`config.mk`:
```
export PLATFORM = ihp-sg13g2
export DESIGN_NAME = data_cache
export DESIGN_NICKNAME = d
export VERILOG_FILES = /design/src/rtl/dcache_pkg.sv /design/src/rtl/dcache_lane.sv /design/src/rtl/data_cache.sv
export SDC_FILE = /design/constraint.sdc
export NUM_CORES = 1
export LEC_CHECK = 0
export ABC_AREA = 1
export BUFFER_PORTS_ARGS = -buffer_cell sg13g2_buf_4
export CORE_MARGIN = 20
export CORE_UTILIZATION = 60
export CTS_CLUSTER_DIAMETER = 120
export DETAILED_ROUTE_END_ITERATION = 6
export GPL_TIMING_DRIVEN = 1
export PLACE_DENSITY = 0.8
export REMOVE_ABC_BUFFERS = 1
export SLEW_MARGIN = 10
export SYNTH_ARGS = -nofsm -noshare
export SYNTH_HDL_FRONTEND = slang
export SYNTH_SLANG_ARGS = --single-unit
```
`constraint.sdc`:
```
create_clock -name clk -period 2.29 [get_ports clk]
set_input_delay 0.1145 -clock clk [delete_from_list [all_inputs] [get_ports clk]]
set_output_delay 0.1145 -clock clk [all_outputs]
set_load 0.05 [all_outputs]
```
`src/rtl/dcache_pkg.sv`:
```
// rtl/dcache_pkg.sv - shared types and big-endian byte-lane helpers for data_cache
package dcache_pkg;

    // Access size decoded from func3
    typedef enum logic [1:0] {
        SZ_BYTE,
        SZ_HALF,
        SZ_WORD
    } size_e;

    // Cache controller states
    typedef enum logic [1:0] {
        IDLE,
        FILL,
        WRITE
    } state_e;

    // func3 -> access size; unknown encodings behave as a word access
    function automatic size_e f3_size(input logic [2:0] f3);
        case (f3)
            3'b000, 3'b100: f3_size = SZ_BYTE;
            3'b001, 3'b101: f3_size = SZ_HALF;
            default:        f3_size = SZ_WORD;
        endcase
    endfunction

    // Only lb and lh sign-extend
    function automatic logic f3_signed(input logic [2:0] f3);
        f3_signed = (f3 == 3'b000) || (f3 == 3'b001);
    endfunction

    // Byte enables, bit3 = byte at offset 0 (bits [31:24])
    function automatic logic [3:0] lane_be(input size_e sz, input logic [1:0] off);
        case (sz)
            SZ_BYTE: begin
                case (off)
                    2'd0:    lane_be = 4'b1000;
                    2'd1:    lane_be = 4'b0100;
                    2'd2:    lane_be = 4'b0010;
                    default: lane_be = 4'b0001;
                endcase
            end
            SZ_HALF: lane_be = off[1] ? 4'b0011 : 4'b1100;
            default: lane_be = 4'b1111;
        endcase
    endfunction

    // Store data replicated across lanes so every enabled lane sees the right bytes
    function automatic logic [31:0] lane_wdata(input size_e sz, input logic [31:0] din);
        case (sz)
            SZ_BYTE: lane_wdata = {4{din[7:0]}};
            SZ_HALF: lane_wdata = {2{din[15:0]}};
            default: lane_wdata = din;
        endcase
    endfunction

    // Replace only the enabled bytes of a stored word
    function automatic logic [31:0] lane_merge(input logic [31:0] old_w,
                                               input logic [31:0] new_w,
                                               input logic [3:0]  be);
        lane_merge = old_w;
        for (int i = 0; i < 4; i++) begin
            if (be[i]) lane_merge[i*8 +: 8] = new_w[i*8 +: 8];
        end
    endfunction

endpackage

```
`src/rtl/dcache_lane.sv`:
```
// rtl/dcache_lane.sv - combinational load extraction with sign/zero extension
module dcache_lane
    import dcache_pkg::*;
(
    input  logic [31:0] word,
    input  logic [1:0]  off,
    input  logic [2:0]  func3,
    output logic [31:0] dout
);

    size_e       sz;
    logic        sgn;
    logic [7:0]  b;
    logic [15:0] h;

    // Pick the addressed byte/halfword (big-endian) and extend it
    always_comb begin
        sz  = f3_size(func3);
        sgn = f3_signed(func3);
        case (off)
            2'd0:    b = word[31:24];
            2'd1:    b = word[23:16];
            2'd2:    b = word[15:8];
            default: b = word[7:0];
        endcase
        h = off[1] ? word[15:0] : word[31:16];
        case (sz)
            SZ_BYTE: dout = {{24{sgn & b[7]}}, b};
            SZ_HALF: dout = {{16{sgn & h[15]}}, h};
            default: dout = word;
        endcase
    end

endmodule

```
`src/rtl/data_cache.sv`:
```
// rtl/data_cache.sv - direct-mapped write-through data cache; DCACHE_STATS_EN adds hit/miss counters
module data_cache
    import dcache_pkg::*;
#(
    parameter int WA        = 32,
    parameter int WD        = 32,
    parameter int SETS_LOG2 = 4
) (
    input  logic          clk,
    input  logic          rst,
    input  logic [WA-1:0] Ad,
    input  logic          RamRead,
    input  logic          RamWrite,
    input  logic [2:0]    func3,
    input  logic [WD-1:0] DIn,
    output logic [WD-1:0] DOut,
    output logic          Stall,
    output logic          MemReq,
    output logic          MemWe,
    output logic [WA-1:0] MemAd,
    output logic [WD-1:0] MemWData,
    output logic [3:0]    MemByteEn,
    input  logic [WD-1:0] MemRData,
    input  logic          MemAck,
    output logic [31:0]   HitCount,
    output logic [31:0]   MissCount
);

    localparam int SETS = 1 << SETS_LOG2;
    localparam int TW   = WA - SETS_LOG2 - 2;

    state_e state_q, state_d;

    logic [WA-1:0] ad_q;
    logic [WD-1:0] din_q;
    logic [2:0]    f3_q;

    logic [TW-1:0] tag_mem  [SETS];
    logic [WD-1:0] data_mem [SETS];
    logic [SETS-1:0] valid_q;

    logic [SETS_LOG2-1:0] idx, q_idx;
    logic [TW-1:0]        tag, q_tag;
    logic                 hit, q_hit;

    logic [WD-1:0] lane_word, lane_dout;
    logic [1:0]    lane_off;
    logic [2:0]    lane_f3;

    logic fill_we, store_we, hit_evt, miss_evt;

    assign idx   = Ad[SETS_LOG2+1:2];
    assign tag   = Ad[WA-1:SETS_LOG2+2];
    assign q_idx = ad_q[SETS_LOG2+1:2];
    assign q_tag = ad_q[WA-1:SETS_LOG2+2];
    assign hit   = valid_q[idx] && (tag_mem[idx] == tag);
    assign q_hit = valid_q[q_idx] && (tag_mem[q_idx] == q_tag);

    // One extractor serves both hit data and fill data; FILL uses the latched request
    assign lane_word = (state_q == FILL) ? MemRData : data_mem[idx];
    assign lane_off  = (state_q == FILL) ? ad_q[1:0] : Ad[1:0];
    assign lane_f3   = (state_q == FILL) ? f3_q : func3;

    dcache_lane u_lane (
        .word  (lane_word),
        .off   (lane_off),
        .func3 (lane_f3),
        .dout  (lane_dout)
    );

    // Next-state and output decode; memory side is driven only from latched request
    always_comb begin
        state_d   = state_q;
        Stall     = 1'b0;
        DOut      = '0;
        MemReq    = 1'b0;
        MemWe     = 1'b0;
        MemAd     = '0;
        MemWData  = '0;
        MemByteEn = 4'b0000;
        fill_we   = 1'b0;
        store_we  = 1'b0;
        hit_evt   = 1'b0;
        miss_evt  = 1'b0;
        case (state_q)
            IDLE: begin
                if (RamWrite) begin
                    Stall   = 1'b1;
                    state_d = WRITE;
                end else if (RamRead) begin
                    if (hit) begin
                        DOut    = lane_dout;
                        hit_evt = 1'b1;
                    end else begin
                        Stall    = 1'b1;
                        state_d  = FILL;
                        miss_evt = 1'b1;
                    end
                end
            end
            FILL: begin
                MemReq = 1'b1;
                MemAd  = {ad_q[WA-1:2], 2'b00};
                if (MemAck) begin
                    DOut    = lane_dout;
                    fill_we = 1'b1;
                    state_d = IDLE;
                end else begin
                    Stall = 1'b1;
                end
            end
            WRITE: begin
                MemReq    = 1'b1;
                MemWe     = 1'b1;
                MemAd     = {ad_q[WA-1:2], 2'b00};
                MemByteEn = lane_be(f3_size(f3_q), ad_q[1:0]);
                MemWData  = lane_wdata(f3_size(f3_q), din_q);
                if (MemAck) begin
                    store_we = q_hit;
                    state_d  = IDLE;
                end else begin
                    Stall = 1'b1;
                end
            end
            default: state_d = IDLE;
        endcase
    end

    // State register
    always_ff @(posedge clk) begin
        if (rst) state_q <= IDLE;
        else     state_q <= state_d;
    end

    // Request latch: sampled while idle so the memory side stays stable during a transfer
    always_ff @(posedge clk) begin
        if (state_q == IDLE) begin
            ad_q  <= Ad;
            din_q <= DIn;
            f3_q  <= func3;
        end
    end

    // Valid bits; reset wins over a fill acked in the same cycle
    always_ff @(posedge clk) begin
        if (rst)          valid_q        <= '0;
        else if (fill_we) valid_q[q_idx] <= 1'b1;
    end

    // Line data and tags, never reset; stores update only lines already present
    always_ff @(posedge clk) begin
        if (!rst) begin
            if (fill_we) begin
                data_mem[q_idx] <= MemRData;
                tag_mem[q_idx]  <= q_tag;
            end else if (store_we) begin
                data_mem[q_idx] <= lane_merge(data_mem[q_idx], MemWData, MemByteEn);
            end
        end
    end

`ifdef DCACHE_STATS_EN
    logic [31:0] hit_cnt_q, miss_cnt_q;

    // Saturating hit/miss statistics
    always_ff @(posedge clk) begin
        if (rst) begin
            hit_cnt_q  <= '0;
            miss_cnt_q <= '0;
        end else begin
            if (hit_evt && hit_cnt_q != 32'hFFFF_FFFF)   hit_cnt_q  <= hit_cnt_q + 32'd1;
            if (miss_evt && miss_cnt_q != 32'hFFFF_FFFF) miss_cnt_q <= miss_cnt_q + 32'd1;
        end
    end

    assign HitCount  = hit_cnt_q;
    assign MissCount = miss_cnt_q;
`else
    assign HitCount  = 32'd0;
    assign MissCount = 32'd0;
`endif

endmodule
```
==> flow_metrics.tcl, run 1 <==
set metrics [dict create \
    placeableCoreArea_um2 188000 \
    slowest_stage "sg13g2_dfrbpq_1" \
    sw_frac_of_total_pct 22.0 \
    period_minus_slack_ps 2610 \
    rrSetupSlack_ps -320 \
    max_clock_freq_ghz 0.384 \
    post-route-worst-setup-slack_ps -315 \
    relSlewSlack_pct 73.9 \
    initial_utilization_pct 60.8 \
    die_w_um 476 \
    holdCritPathClass "input pin to register" \
    clock_power_share_pct 32.8 \
    post_drt_via_cell_ratio 6.33 \
    netlist_area_um2 114000 \
    die-height_um 476 \
    number_of_antenna_violations_at_the_first_check_in_global_routing 0 \
    grt_setup_unrepaired "true" \
    ant_nets 0 \
    cts_tree "done" \
    peakVddDrop_mv 14.2 \
    holdWs_ps 93.7 \
    ios 271 \
    grt_pass1_wl_um 458000 \
    synth_area_leaders "sg13g2_dfrbpq_1 44%, sg13g2_nand2_1 13%, sg13g2_nand2_2 9.5%" \
    drc 0 \
    count_of_unique_library_cells_instantiated_by_yosys 35 \
    worst-endpoint-required_ps 2560 \
    detailed_place.area_um2 130000 \
    track_usage_pct 17.2 \
    max_slew.worst_pin.slew_ps 654 \
    synth_top_cells_by_count "2057 x sg13g2_nand2_1, 1017 x sg13g2_dfrbpq_1, 1001 x sg13g2_nand2_2" \
    p_leak_nw 4050 \
    place_hpwl_um 231000 \
    crit_path_cell_trace "buf_8 -> buf_16 -> buf_16 -> buf_16 -> nand2_2 -> nand3_1 -> nand3_1 -> nand3_1 -> nand2_2 -> a21oi_2 -> nand2_2 -> nor2_2 -> buf_2 -> nand2_2 -> nor2b_2 -> buf_8 -> nand3_1 -> buf_8 -> nand2_2 -> buf_8 -> nand2_2 -> buf_8 -> nand2_2 -> nand2_1" \
    power.internal_mw 40.8 \
    vias 62900 \
    cts_inserted_buffers 177 \
    nWellTaps 0 \
    dieArea_um2 227000 \
    synthesis.area_per_instance_um2 14.6 \
    routed_wire_length_per_instance_um 32.1 \
    timing.final.crit_share_pct 114 \
    grt_pass1_vias 58900 \
    route.final.wire_length_um 319000 \
    report.final.slew_viol_count 0 \
    violations_in_the_final_reports "max-fanout violations, negative setup slack" \
    synthCells 7820 \
    report.final.setup_viol 545 \
    drv_fanout 1 \
    drt_iter0_drc 6074 \
    power_switching_mw 11.5 \
    synth-seq-area-share_pct 43.6 \
    fin_area_um2 144000 \
    synthDominantCellAreaShare_pct 43.6 \
    post_route_core_utilization_pct 76.7 \
    synth.largest_area_cell "sg13g2_dfrbpq_1" \
    max_cap_viol_count 0 \
    drtPass1Iterations 5 \
    finClkSkew_ps 15.7 \
    ys_ff_latch 1017 \
    detailroute.wirelength.metal4_um 38500 \
    design.final.nets 10000 \
    yosysWarningCount 1 \
    grt_start_max_net_pins 17 \
    port-buffer-count 204 \
    worst_setup_hold_path_clk_slew_ps 30 \
    hold_violations 0 \
    critical_path_startpoint_category "register" \
    crit_top_cell "sg13g2_nand2_2" \
    power.share.combinational_pct 15.3 \
    synth.most_common_cell "sg13g2_nand2_1" \
    powerDensity_nw_per_um2 364 \
    setup_crit_path_kind "register to register" \
    final_layout_size_suffix_gt1_share_pct 28.6 \
    clock_tree.buffer_depth 4 \
    clock_latency_ps 420 \
    slowest_delay_ps 180 \
    maximum_fanout_along_the_worst_path 8 \
    end_kind "register" \
    run_status "finished with violations" \
    syn_to_final_growth_pct 26.0 \
    root_buffer "sg13g2_buf_16" \
    antenna_cells_inserted 0 \
    metal3RoutedLength_um 132000 \
    floorplan.rows 114 \
    cts.sinks 1017 \
    clock_tree.htree_level_count 5 \
    globalplace.congestion 0.581 \
    metal2_length_um 147000 \
    most_used_flip_flop_cell_after_synthesis "sg13g2_dfrbpq_1" \
    seq_power_share_pct 51.9 \
    critPathArrivalTime_ps 2870 \
    gr-total-overflow 0 \
]
==> flip-flops by register name (all words and copies together) (netlist names), named ones only <==
name and flops:
tag_mem 416, f3_q 3, state_q 2, din_q 32, ad_q 32, valid_q 16, data_mem 512
==> power groups by stage <==
stage / sequential (mW) / clock, mW / combinational (mW)
detailed placement: 27.3 / 0 / 7.11
finish: 27.2 / 17.2 / 8.00
global placement: 27.2 / 0 / 6.90
floorplan: 27.1 / 0 / 4.00
global route: 27.3 / 17.7 / 8.54
CTS: 27.1 / 17.0 / 7.55
==> layout by cell type, fill, tap and decap left out, types with 67 or more instances in the layout <==
cell	n
sg13g2_dlygate4sd3_1	69
sg13g2_nor2_1	182
sg13g2_nand2_2	1482
sg13g2_buf_1	606
sg13g2_dfrbpq_1	1004
sg13g2_tiehi	1017
sg13g2_a21oi_2	95
sg13g2_buf_8	416
sg13g2_nor2_2	67
sg13g2_nand3_1	634
sg13g2_nand2b_1	84
sg13g2_nand2_1	1576
sg13g2_buf_2	209
sg13g2_inv_1	324
sg13g2_o21ai_1	809
sg13g2_a21o_1	86
sg13g2_buf_4	303
sg13g2_buf_16	226
sg13g2_a21oi_1	456
==> stage by stage <==
step	power (mW)	cells	setup TNS, ps	setup slack (ps)
after global placement	34.1	9624	-92710	-676
after global routing	53.5	9930	-194290	-476
final	52.4	9930	-106690	-315
after detailed placement	34.4	9625	-132030	-649
after CTS	51.7	9915	-71240	-237
after floorplan	31.1	8100	-2788330	-4290
==> cells by family (layout without fill, tap and decap cells) <==
kind of cell,Yosys count,in the layout,share of synthesized area (%)
AO/OA/AOI/OAI,1520,1520,12.9
XOR/XNOR,14,14,0.178
buffers and inverters,1147,2176,12.3
flip-flops,1017,1017,43.6
multiplexers,32,32,0.508
other,2,1083,0.0127
AND/OR/NAND/NOR,4088,4088,30.5
==> path summary, 6_finish.rpt <==
path                                       from              end  cells after the start
worst min-delay path                MemRData[9]   data_mem[5][9]                      5
worst max-delay path                   register  data_mem[3][19]                     24
worst max register to register         register  data_mem[3][19]                     24
worst min register to register  data_mem[8][25]  data_mem[8][25]                      2
==> worst max-delay path: cells and delay by family (launching register included) <==
kind | cells | cell delay (ps)
AO/OA/AOI/OAI | 1 | 150
buffers and inverters | 9 | 970
AND/OR/NAND/NOR | 14 | 1130
flip-flops | 1 | 180
==> final cells by class <==
class,instances,area [um2]
clock buffer,178,8070
inverter,346,1960
fill,7398,43800
tie,1083,7860
clock inverter,1,5.44
sequential,1017,49800
multi-input combinational,5654,52400
timing repair buffer,1651,23800
==> layer usage <==
layer	track usage (%)	up-vias	part of all wire, %
Metal2	41.4	29000	46
Metal4	3.02	164	12
Metal3	26.0	4638	41
Metal5	0.0994	-	0.53
Metal1	-	29100	-
==> repair_timing <==
action | 4_1_cts | 5_1_grt
resized for setup | 683 | 178
setup endpoints to repair | 632 | 563
endpoints found under the hold margin | 67 | 0
setup buffers | 47 | 17
hold buffers | 69 | 0
pin swaps | 527 | 126
(Power assumes the default switching activity.)
==> run 2: changes to the inputs <==
==> constraint.sdc (replaced) <==
create_clock -name clk -period 3.3 [get_ports clk]
set_input_delay 0.165 -clock clk [delete_from_list [all_inputs] [get_ports clk]]
set_output_delay 0.165 -clock clk [all_outputs]
set_load 0.05 [all_outputs]
==> run 2 against run 1 <==
Net effect: global-route usage shrank 1.2 points; clock power down 31%; via count is 7.0% lower; first-iteration DRC count decreased by 20%; cell count decreased by 5.0%; worst hold slack about the same; wire length is 9.3% lower; combinational power decreased by 44%; clock-buffer cell count did not move; flip-flop and latch count unchanged; the flow finishes with violations (max-fanout violations).
==> flow_metrics.tcl, run 2 (synthesis gave the netlist of run 1 again) <==
set metrics [dict create \
    run_status "finished with violations" \
    violations_in_the_final_reports "max-fanout violations" \
    max_clock_freq_ghz 0.319 \
    registers.top_by_ff_count "data_mem" \
    dpl.cell_count 9162 \
    drc 0 \
    vias 58500 \
    timing.final.crit_share_pct 95.1 \
    cts.sinks 1017 \
    syn_to_final_growth_pct 13.1 \
    worst-endpoint-required_ps 3130 \
    initial_utilization_pct 60.8 \
    design.final.nets 9537 \
    setup_crit_path_kind "input pin to output pin" \
    post_drt_via_cell_ratio 6.20 \
    cts_inserted_buffers 177 \
    dieArea_um2 227000 \
    clock_tree.buffer_depth 4 \
    clock_tree.htree_level_count 5 \
    track_usage_pct 16.0 \
    powerDensity_nw_per_um2 272 \
    layout_commonest_cell "sg13g2_nand2_1" \
    placeableCoreArea_um2 188000 \
    report.final.slew_viol_count 0 \
    crit_path_cell_trace "buf_4 -> buf_2 -> buf_1 -> buf_2 -> buf_1 -> buf_1 -> buf_1 -> a21o_1 -> a21oi_1 -> o21ai_1 -> nand3_1 -> nand3_1 -> o21ai_1 -> o21ai_1 -> a21oi_1 -> nor2_1 -> buf_4" \
    worst_setup_hold_path_clk_slew_ps 20 \
    period_minus_slack_ps 3140 \
    holdWs_ps 93.8 \
    floorplan.rows 114 \
    ios 271 \
    end_kind "output pin" \
    max_slew.worst_pin.slew_ps 818 \
    grt_pass1_vias 55300 \
    grt_setup_unrepaired "false" \
    clock_latency_ps 420 \
    crit_top_cell "sg13g2_buf_1" \
    finClkSkew_ps 15.9 \
    slowest_stage "sg13g2_buf_1" \
    grt_pass1_wl_um 425000 \
    gr-total-overflow 0 \
    final_layout_size_suffix_gt1_share_pct 17.2 \
    globalplace.congestion 0.591 \
    largest_reg_flops 512 \
    hold_violations 0 \
    final-instance-count-excl-fill 9433 \
    routed_wire_length_per_instance_um 30.7 \
    peakVddDrop_mv 10.6 \
    max_cap_viol_count 0 \
    number_of_antenna_violations_at_the_first_check_in_global_routing 1 \
    top_regs "data_mem: 512 flops, tag_mem: 416 flops" \
    drtPass1Iterations 5 \
    critPathArrivalTime_ps 2970 \
    port-buffer-count 204 \
    nWellTaps 0 \
    ant_nets 0 \
    root_buffer "sg13g2_buf_16" \
    relSlewSlack_pct 67.4 \
    cts_tree "done" \
    post-route-worst-setup-slack_ps 161 \
    detailedPlace.worstSlack_ps 24.8 \
    drt_iter0_drc 4835 \
    place_hpwl_um 223000 \
    grt_start_max_net_pins 17 \
    slowest_delay_ps 320 \
    p_leak_nw 4460 \
    drv_fanout 1 \
    route.final.wire_length_um 289000 \
    antenna_cells_inserted 0 \
    die_w_um 476 \
    critical_path_startpoint_category "input pin" \
    report.final.setup_viol 0 \
    holdCritPathClass "input pin to register" \
    layout.cells.most_common_list "2051 x sg13g2_nand2_1, 1017 x sg13g2_tiehi, 1016 x sg13g2_dfrbpq_1, 1007 x sg13g2_nand2_2, 809 x sg13g2_o21ai_1" \
    die-height_um 476 \
    maximum_fanout_along_the_worst_path 8 \
    post_route_core_utilization_pct 68.8 \
]
[run 2: cell count changes in the layout (fill, tap and decap cells not counted), sizes merged]
cell / previous run / this run
dlygate4sd3: 69 / 70
buf: 1760 / 1262
[run 2: final cells by class]
type | instances | area [um2]
tie | 1083 | 7860
clock inverter | 1 | 5.44
inverter | 346 | 1900
clock buffer | 178 | 8070
multi-input combinational | 5654 | 50300
sequential | 1017 | 49800
fill | 9024 | 58600
timing repair buffer | 1154 | 11200
[run 2: path summary, 6_finish.rpt]
path                                    start                to  slack (ps)  depth (start not counted)
worst max-delay path                    Ad[4]           DOut[1]         160                         17
worst min register to register  tag_mem[8][8]     tag_mem[8][8]         290                          2
worst max register to register       register   data_mem[5][12]         210                         22
worst min-delay path             MemRData[28]  data_mem[10][28]          90                          5
[run 2: worst max-delay path, delay by kind of cell]
family                 cells  cell delay [ps]
AND/OR/NAND/NOR            3              410
buffers and inverters      8             1490
AO/OA/AOI/OAI              6              890
[run 2: what timing repair did]
item                                   CTS  global route
endpoints found under the hold margin   68             0
hold buffers                            70             0
resized for setup                        0            11
pin swaps                                2             7
setup buffers                            5            17
setup endpoints to repair               16           417
[run 2: stage by stage]
step / setup TNS, ps / total power, mW / cell area (um2)
floorplan: -1750740 / 21.6 / 110000
global placement: 0 / 23.1 / 120000
detailed placement: 0 / 23.2 / 120000
CTS: 0 / 34.9 / 129000
global route: 0 / 36.0 / 129000
finish: 0 / 35.2 / 129000
[run 2: metal layers]
metal   share of wire [%]  vias up  track usage (%)  wire, um
Metal3                 44     3609             25.4    128000
Metal2                 45    26800             37.6    131000
Metal5               0.41        -            0.111      1200
Metal4                 10      107             2.06     29600
Metal1                  -    28000                -         -
[run 2: report_power, final]
| part | switching [mW] | internal, mW |
|---|---|---|
| sequential | 0.566 | 18.3 |
| clock | 3.98 | 7.85 |
| combinational | 2.98 | 1.51 |
| total | 7.53 | 27.6 |
==> run 3: changes to the inputs <==
--- a/config.mk
+++ b/config.mk
@@ -8,11 +8,10 @@
 export ABC_AREA = 1
 export BUFFER_PORTS_ARGS = -buffer_cell sg13g2_buf_4
 export CORE_MARGIN = 20
-export CORE_UTILIZATION = 60
+export CORE_UTILIZATION = 45
 export CTS_CLUSTER_DIAMETER = 120
 export DETAILED_ROUTE_END_ITERATION = 6
 export GPL_TIMING_DRIVEN = 1
-export PLACE_DENSITY = 0.8
 export REMOVE_ABC_BUFFERS = 1
 export SLEW_MARGIN = 10
 export SYNTH_ARGS = -nofsm -noshare
==> run 3 against run 2 <==
Net effect: the flow still finishes with violations (max-fanout violations); utilization shrank 17 points; largest cell class unchanged; die area grew 30%; worst setup slack gained 21 ps; clock-buffer cell count is the same; flip-flop and latch count is the same; power grew 0.20%.
==> flow_metrics.tcl, run 3 (synthesis gave the netlist of run 1 again) <==
set metrics [dict create \
    run_status "finished with violations" \
    violations_in_the_final_reports "max-fanout violations" \
    largest_reg_flops 512 \
    critPathArrivalTime_ps 3440 \
    design.final.nets 9591 \
    number_of_cells_on_the_worst_reg_to_reg_path 23 \
    grt_pass1_wl_um 428000 \
    layout.cells.most_common_list "2049 x sg13g2_nand2_1, 1017 x sg13g2_dfrbpq_1, 1017 x sg13g2_tiehi, 1009 x sg13g2_nand2_2, 809 x sg13g2_o21ai_1" \
    grt_start_max_net_pins 17 \
    setup_crit_path_kind "register to register" \
    clock_tree.buffer_depth 4 \
    metal3RoutedLength_um 138000 \
    port-buffer-count 204 \
    placeableCoreArea_um2 251000 \
    die_w_um 544 \
    nWellTaps 0 \
    hold_path_depth 5 \
    grt_pass1_vias 55400 \
    n_fill_cell 14500 \
    floorplan.rows 132 \
    p_leak_nw 8260 \
    max_clock_freq_ghz 0.321 \
    slowest_delay_ps 330 \
    root_buffer "sg13g2_buf_16" \
    initial_utilization_pct 45.5 \
    top_layer "Metal5" \
    globalplace.congestion 0.570 \
    dpl.cell_count 9218 \
    timing.final.crit_share_pct 94.5 \
    cts.sinks 1017 \
    drv_fanout 1 \
    relSlewSlack_pct 75.8 \
    die-height_um 544 \
    ant_nets 0 \
    gr-total-overflow 0 \
    metal2_length_um 138000 \
    route.final.wire_length_um 295000 \
    hold_violations 0 \
    worst_setup_hold_path_clk_slew_ps 30 \
    syn_to_final_growth_pct 14.1 \
    holdCritPathClass "input pin to register" \
    fin_area_um2 130000 \
    ios 271 \
    final_layout_size_suffix_gt1_share_pct 18.4 \
    vias 56500 \
    cts_tree "done" \
    number_of_antenna_violations_at_the_first_check_in_global_routing 1 \
    max_cap_viol_count 0 \
    slowest_stage "sg13g2_dfrbpq_1" \
    period_minus_slack_ps 3120 \
    powerDensity_nw_per_um2 270 \
    rrSetupSlack_ps 180 \
    detailed_place.area_um2 121000 \
    max_slew.worst_pin.slew_ps 606 \
    drtPass1Iterations 5 \
    cts_inserted_buffers 177 \
    peakVddDrop_mv 15.6 \
    clock_latency_ps 440 \
    clock_tree.htree_level_count 5 \
    worst-endpoint-required_ps 3620 \
    end_kind "register" \
    drc 0 \
    crit_path_cell_trace "buf_2 -> buf_2 -> buf_1 -> nand2_1 -> o21ai_1 -> a21oi_1 -> nand2_1 -> nand3_1 -> nand2_2 -> nor2_1 -> nor2_1 -> nand2_1 -> nor2_2 -> nand2_2 -> nor2_2 -> buf_4 -> nand3_1 -> buf_4 -> nand2_2 -> buf_2 -> nand2_2 -> nand2_2 -> nand2_2" \
    report.final.slew_viol_count 0 \
    final-instance-count-excl-fill 9488 \
    maximum_fanout_along_the_worst_path 8 \
    routed_wire_length_per_instance_um 31.1 \
    report.final.setup_viol 0 \
    place_hpwl_um 231000 \
    post_drt_via_cell_ratio 5.96 \
    grt_setup_unrepaired "true" \
    detailroute.wirelength.metal4_um 18600 \
    crit_top_cell "sg13g2_nand2_2" \
    registers.top_by_ff_count "data_mem" \
    layout_commonest_cell "sg13g2_nand2_1" \
    critical_path_startpoint_category "register" \
    track_usage_pct 12.5 \
    drt_iter0_drc 3817 \
    finClkSkew_ps 29.1 \
    antenna_cells_inserted 0 \
    dieArea_um2 296000 \
    top_regs "data_mem: 512 flops, tag_mem: 416 flops" \
]
run 3: changes by cell type in the layout (fill, tap and decap cells not counted), moves of 2 or more:
cell and change:
sg13g2_buf_1 -67, sg13g2_buf_2 +59, sg13g2_buf_4 +33, sg13g2_buf_8 +25, sg13g2_dlygate4sd3_1 +5, sg13g2_inv_1 -2, sg13g2_inv_2 +2, sg13g2_nand2_1 -2
sg13g2_nand2_2 +2
run 3: path summary, 6_finish.rpt:
check                  from                to
max                register  data_mem[11][15]
min            MemRData[22]  data_mem[11][22]
max reg2reg        register  data_mem[11][15]
min reg2reg  tag_mem[0][19]    tag_mem[0][19]
run 3: worst max-delay path: cells and delay by family (launching register included):
family / cells / cell delay, ps
AO/OA/AOI/OAI: 2 / 130
buffers and inverters: 6 / 1070
flip-flops: 1 / 330
AND/OR/NAND/NOR: 15 / 1470
run 3: report_power, final:
part | total [mW] | switching [mW] | internal, mW
sequential | 18.8 | 0.548 | 18.3
combinational | 4.54 | 2.98 | 1.56
clock | 11.9 | 4.04 | 7.83
total | 35.2 | 7.56 | 27.7
run 3: final cells by class:
type,instances,area (um2),share of cell area [%]
Tie cell,1083,7860,6.03
Sequential cell,1017,49800,38.2
Inverter,346,1910,1.46
Timing Repair Buffer,1208,12400,9.51
Clock buffer,178,8050,6.17
Multi-Input combinational cell,5654,50400,38.6
Clock inverter,2,14.5,0.0111
run 3: stage by stage:
stage / util (%) / TNS (ps) / setup WS [ps] / power (mW) / hold slack (ps)
after global placement: 48.1 / -148 / -24.7 / 23.2 / 278
after detailed placement: 48.1 / -123 / -39.7 / 23.3 / 281
final: 51.9 / 0 / 182 / 35.2 / 78.1
after global routing: 51.9 / -1.24 / -1.24 / 36.3 / 22.8
after CTS: 51.8 / 0 / 15.9 / 35.2 / 10.0
after floorplan: - / -1750740 / -3280 / 21.6 / 218
run 3: what timing repair did:
item | CTS | global route
setup endpoints to repair | 13 | 335
resized for setup | 2 | 29
setup buffers | 0 | 15
pin swaps | 1 | 3
hold buffers | 75 | 0
hold endpoints to repair | 74 | 0
cloned | 0 | 0
run 3: layer usage:
metal,track usage (%),vias up
Metal5,0.0398,-
Metal4,0.789,41
Metal3,21.4,2139
Metal2,28.7,26200
Metal1,-,28100
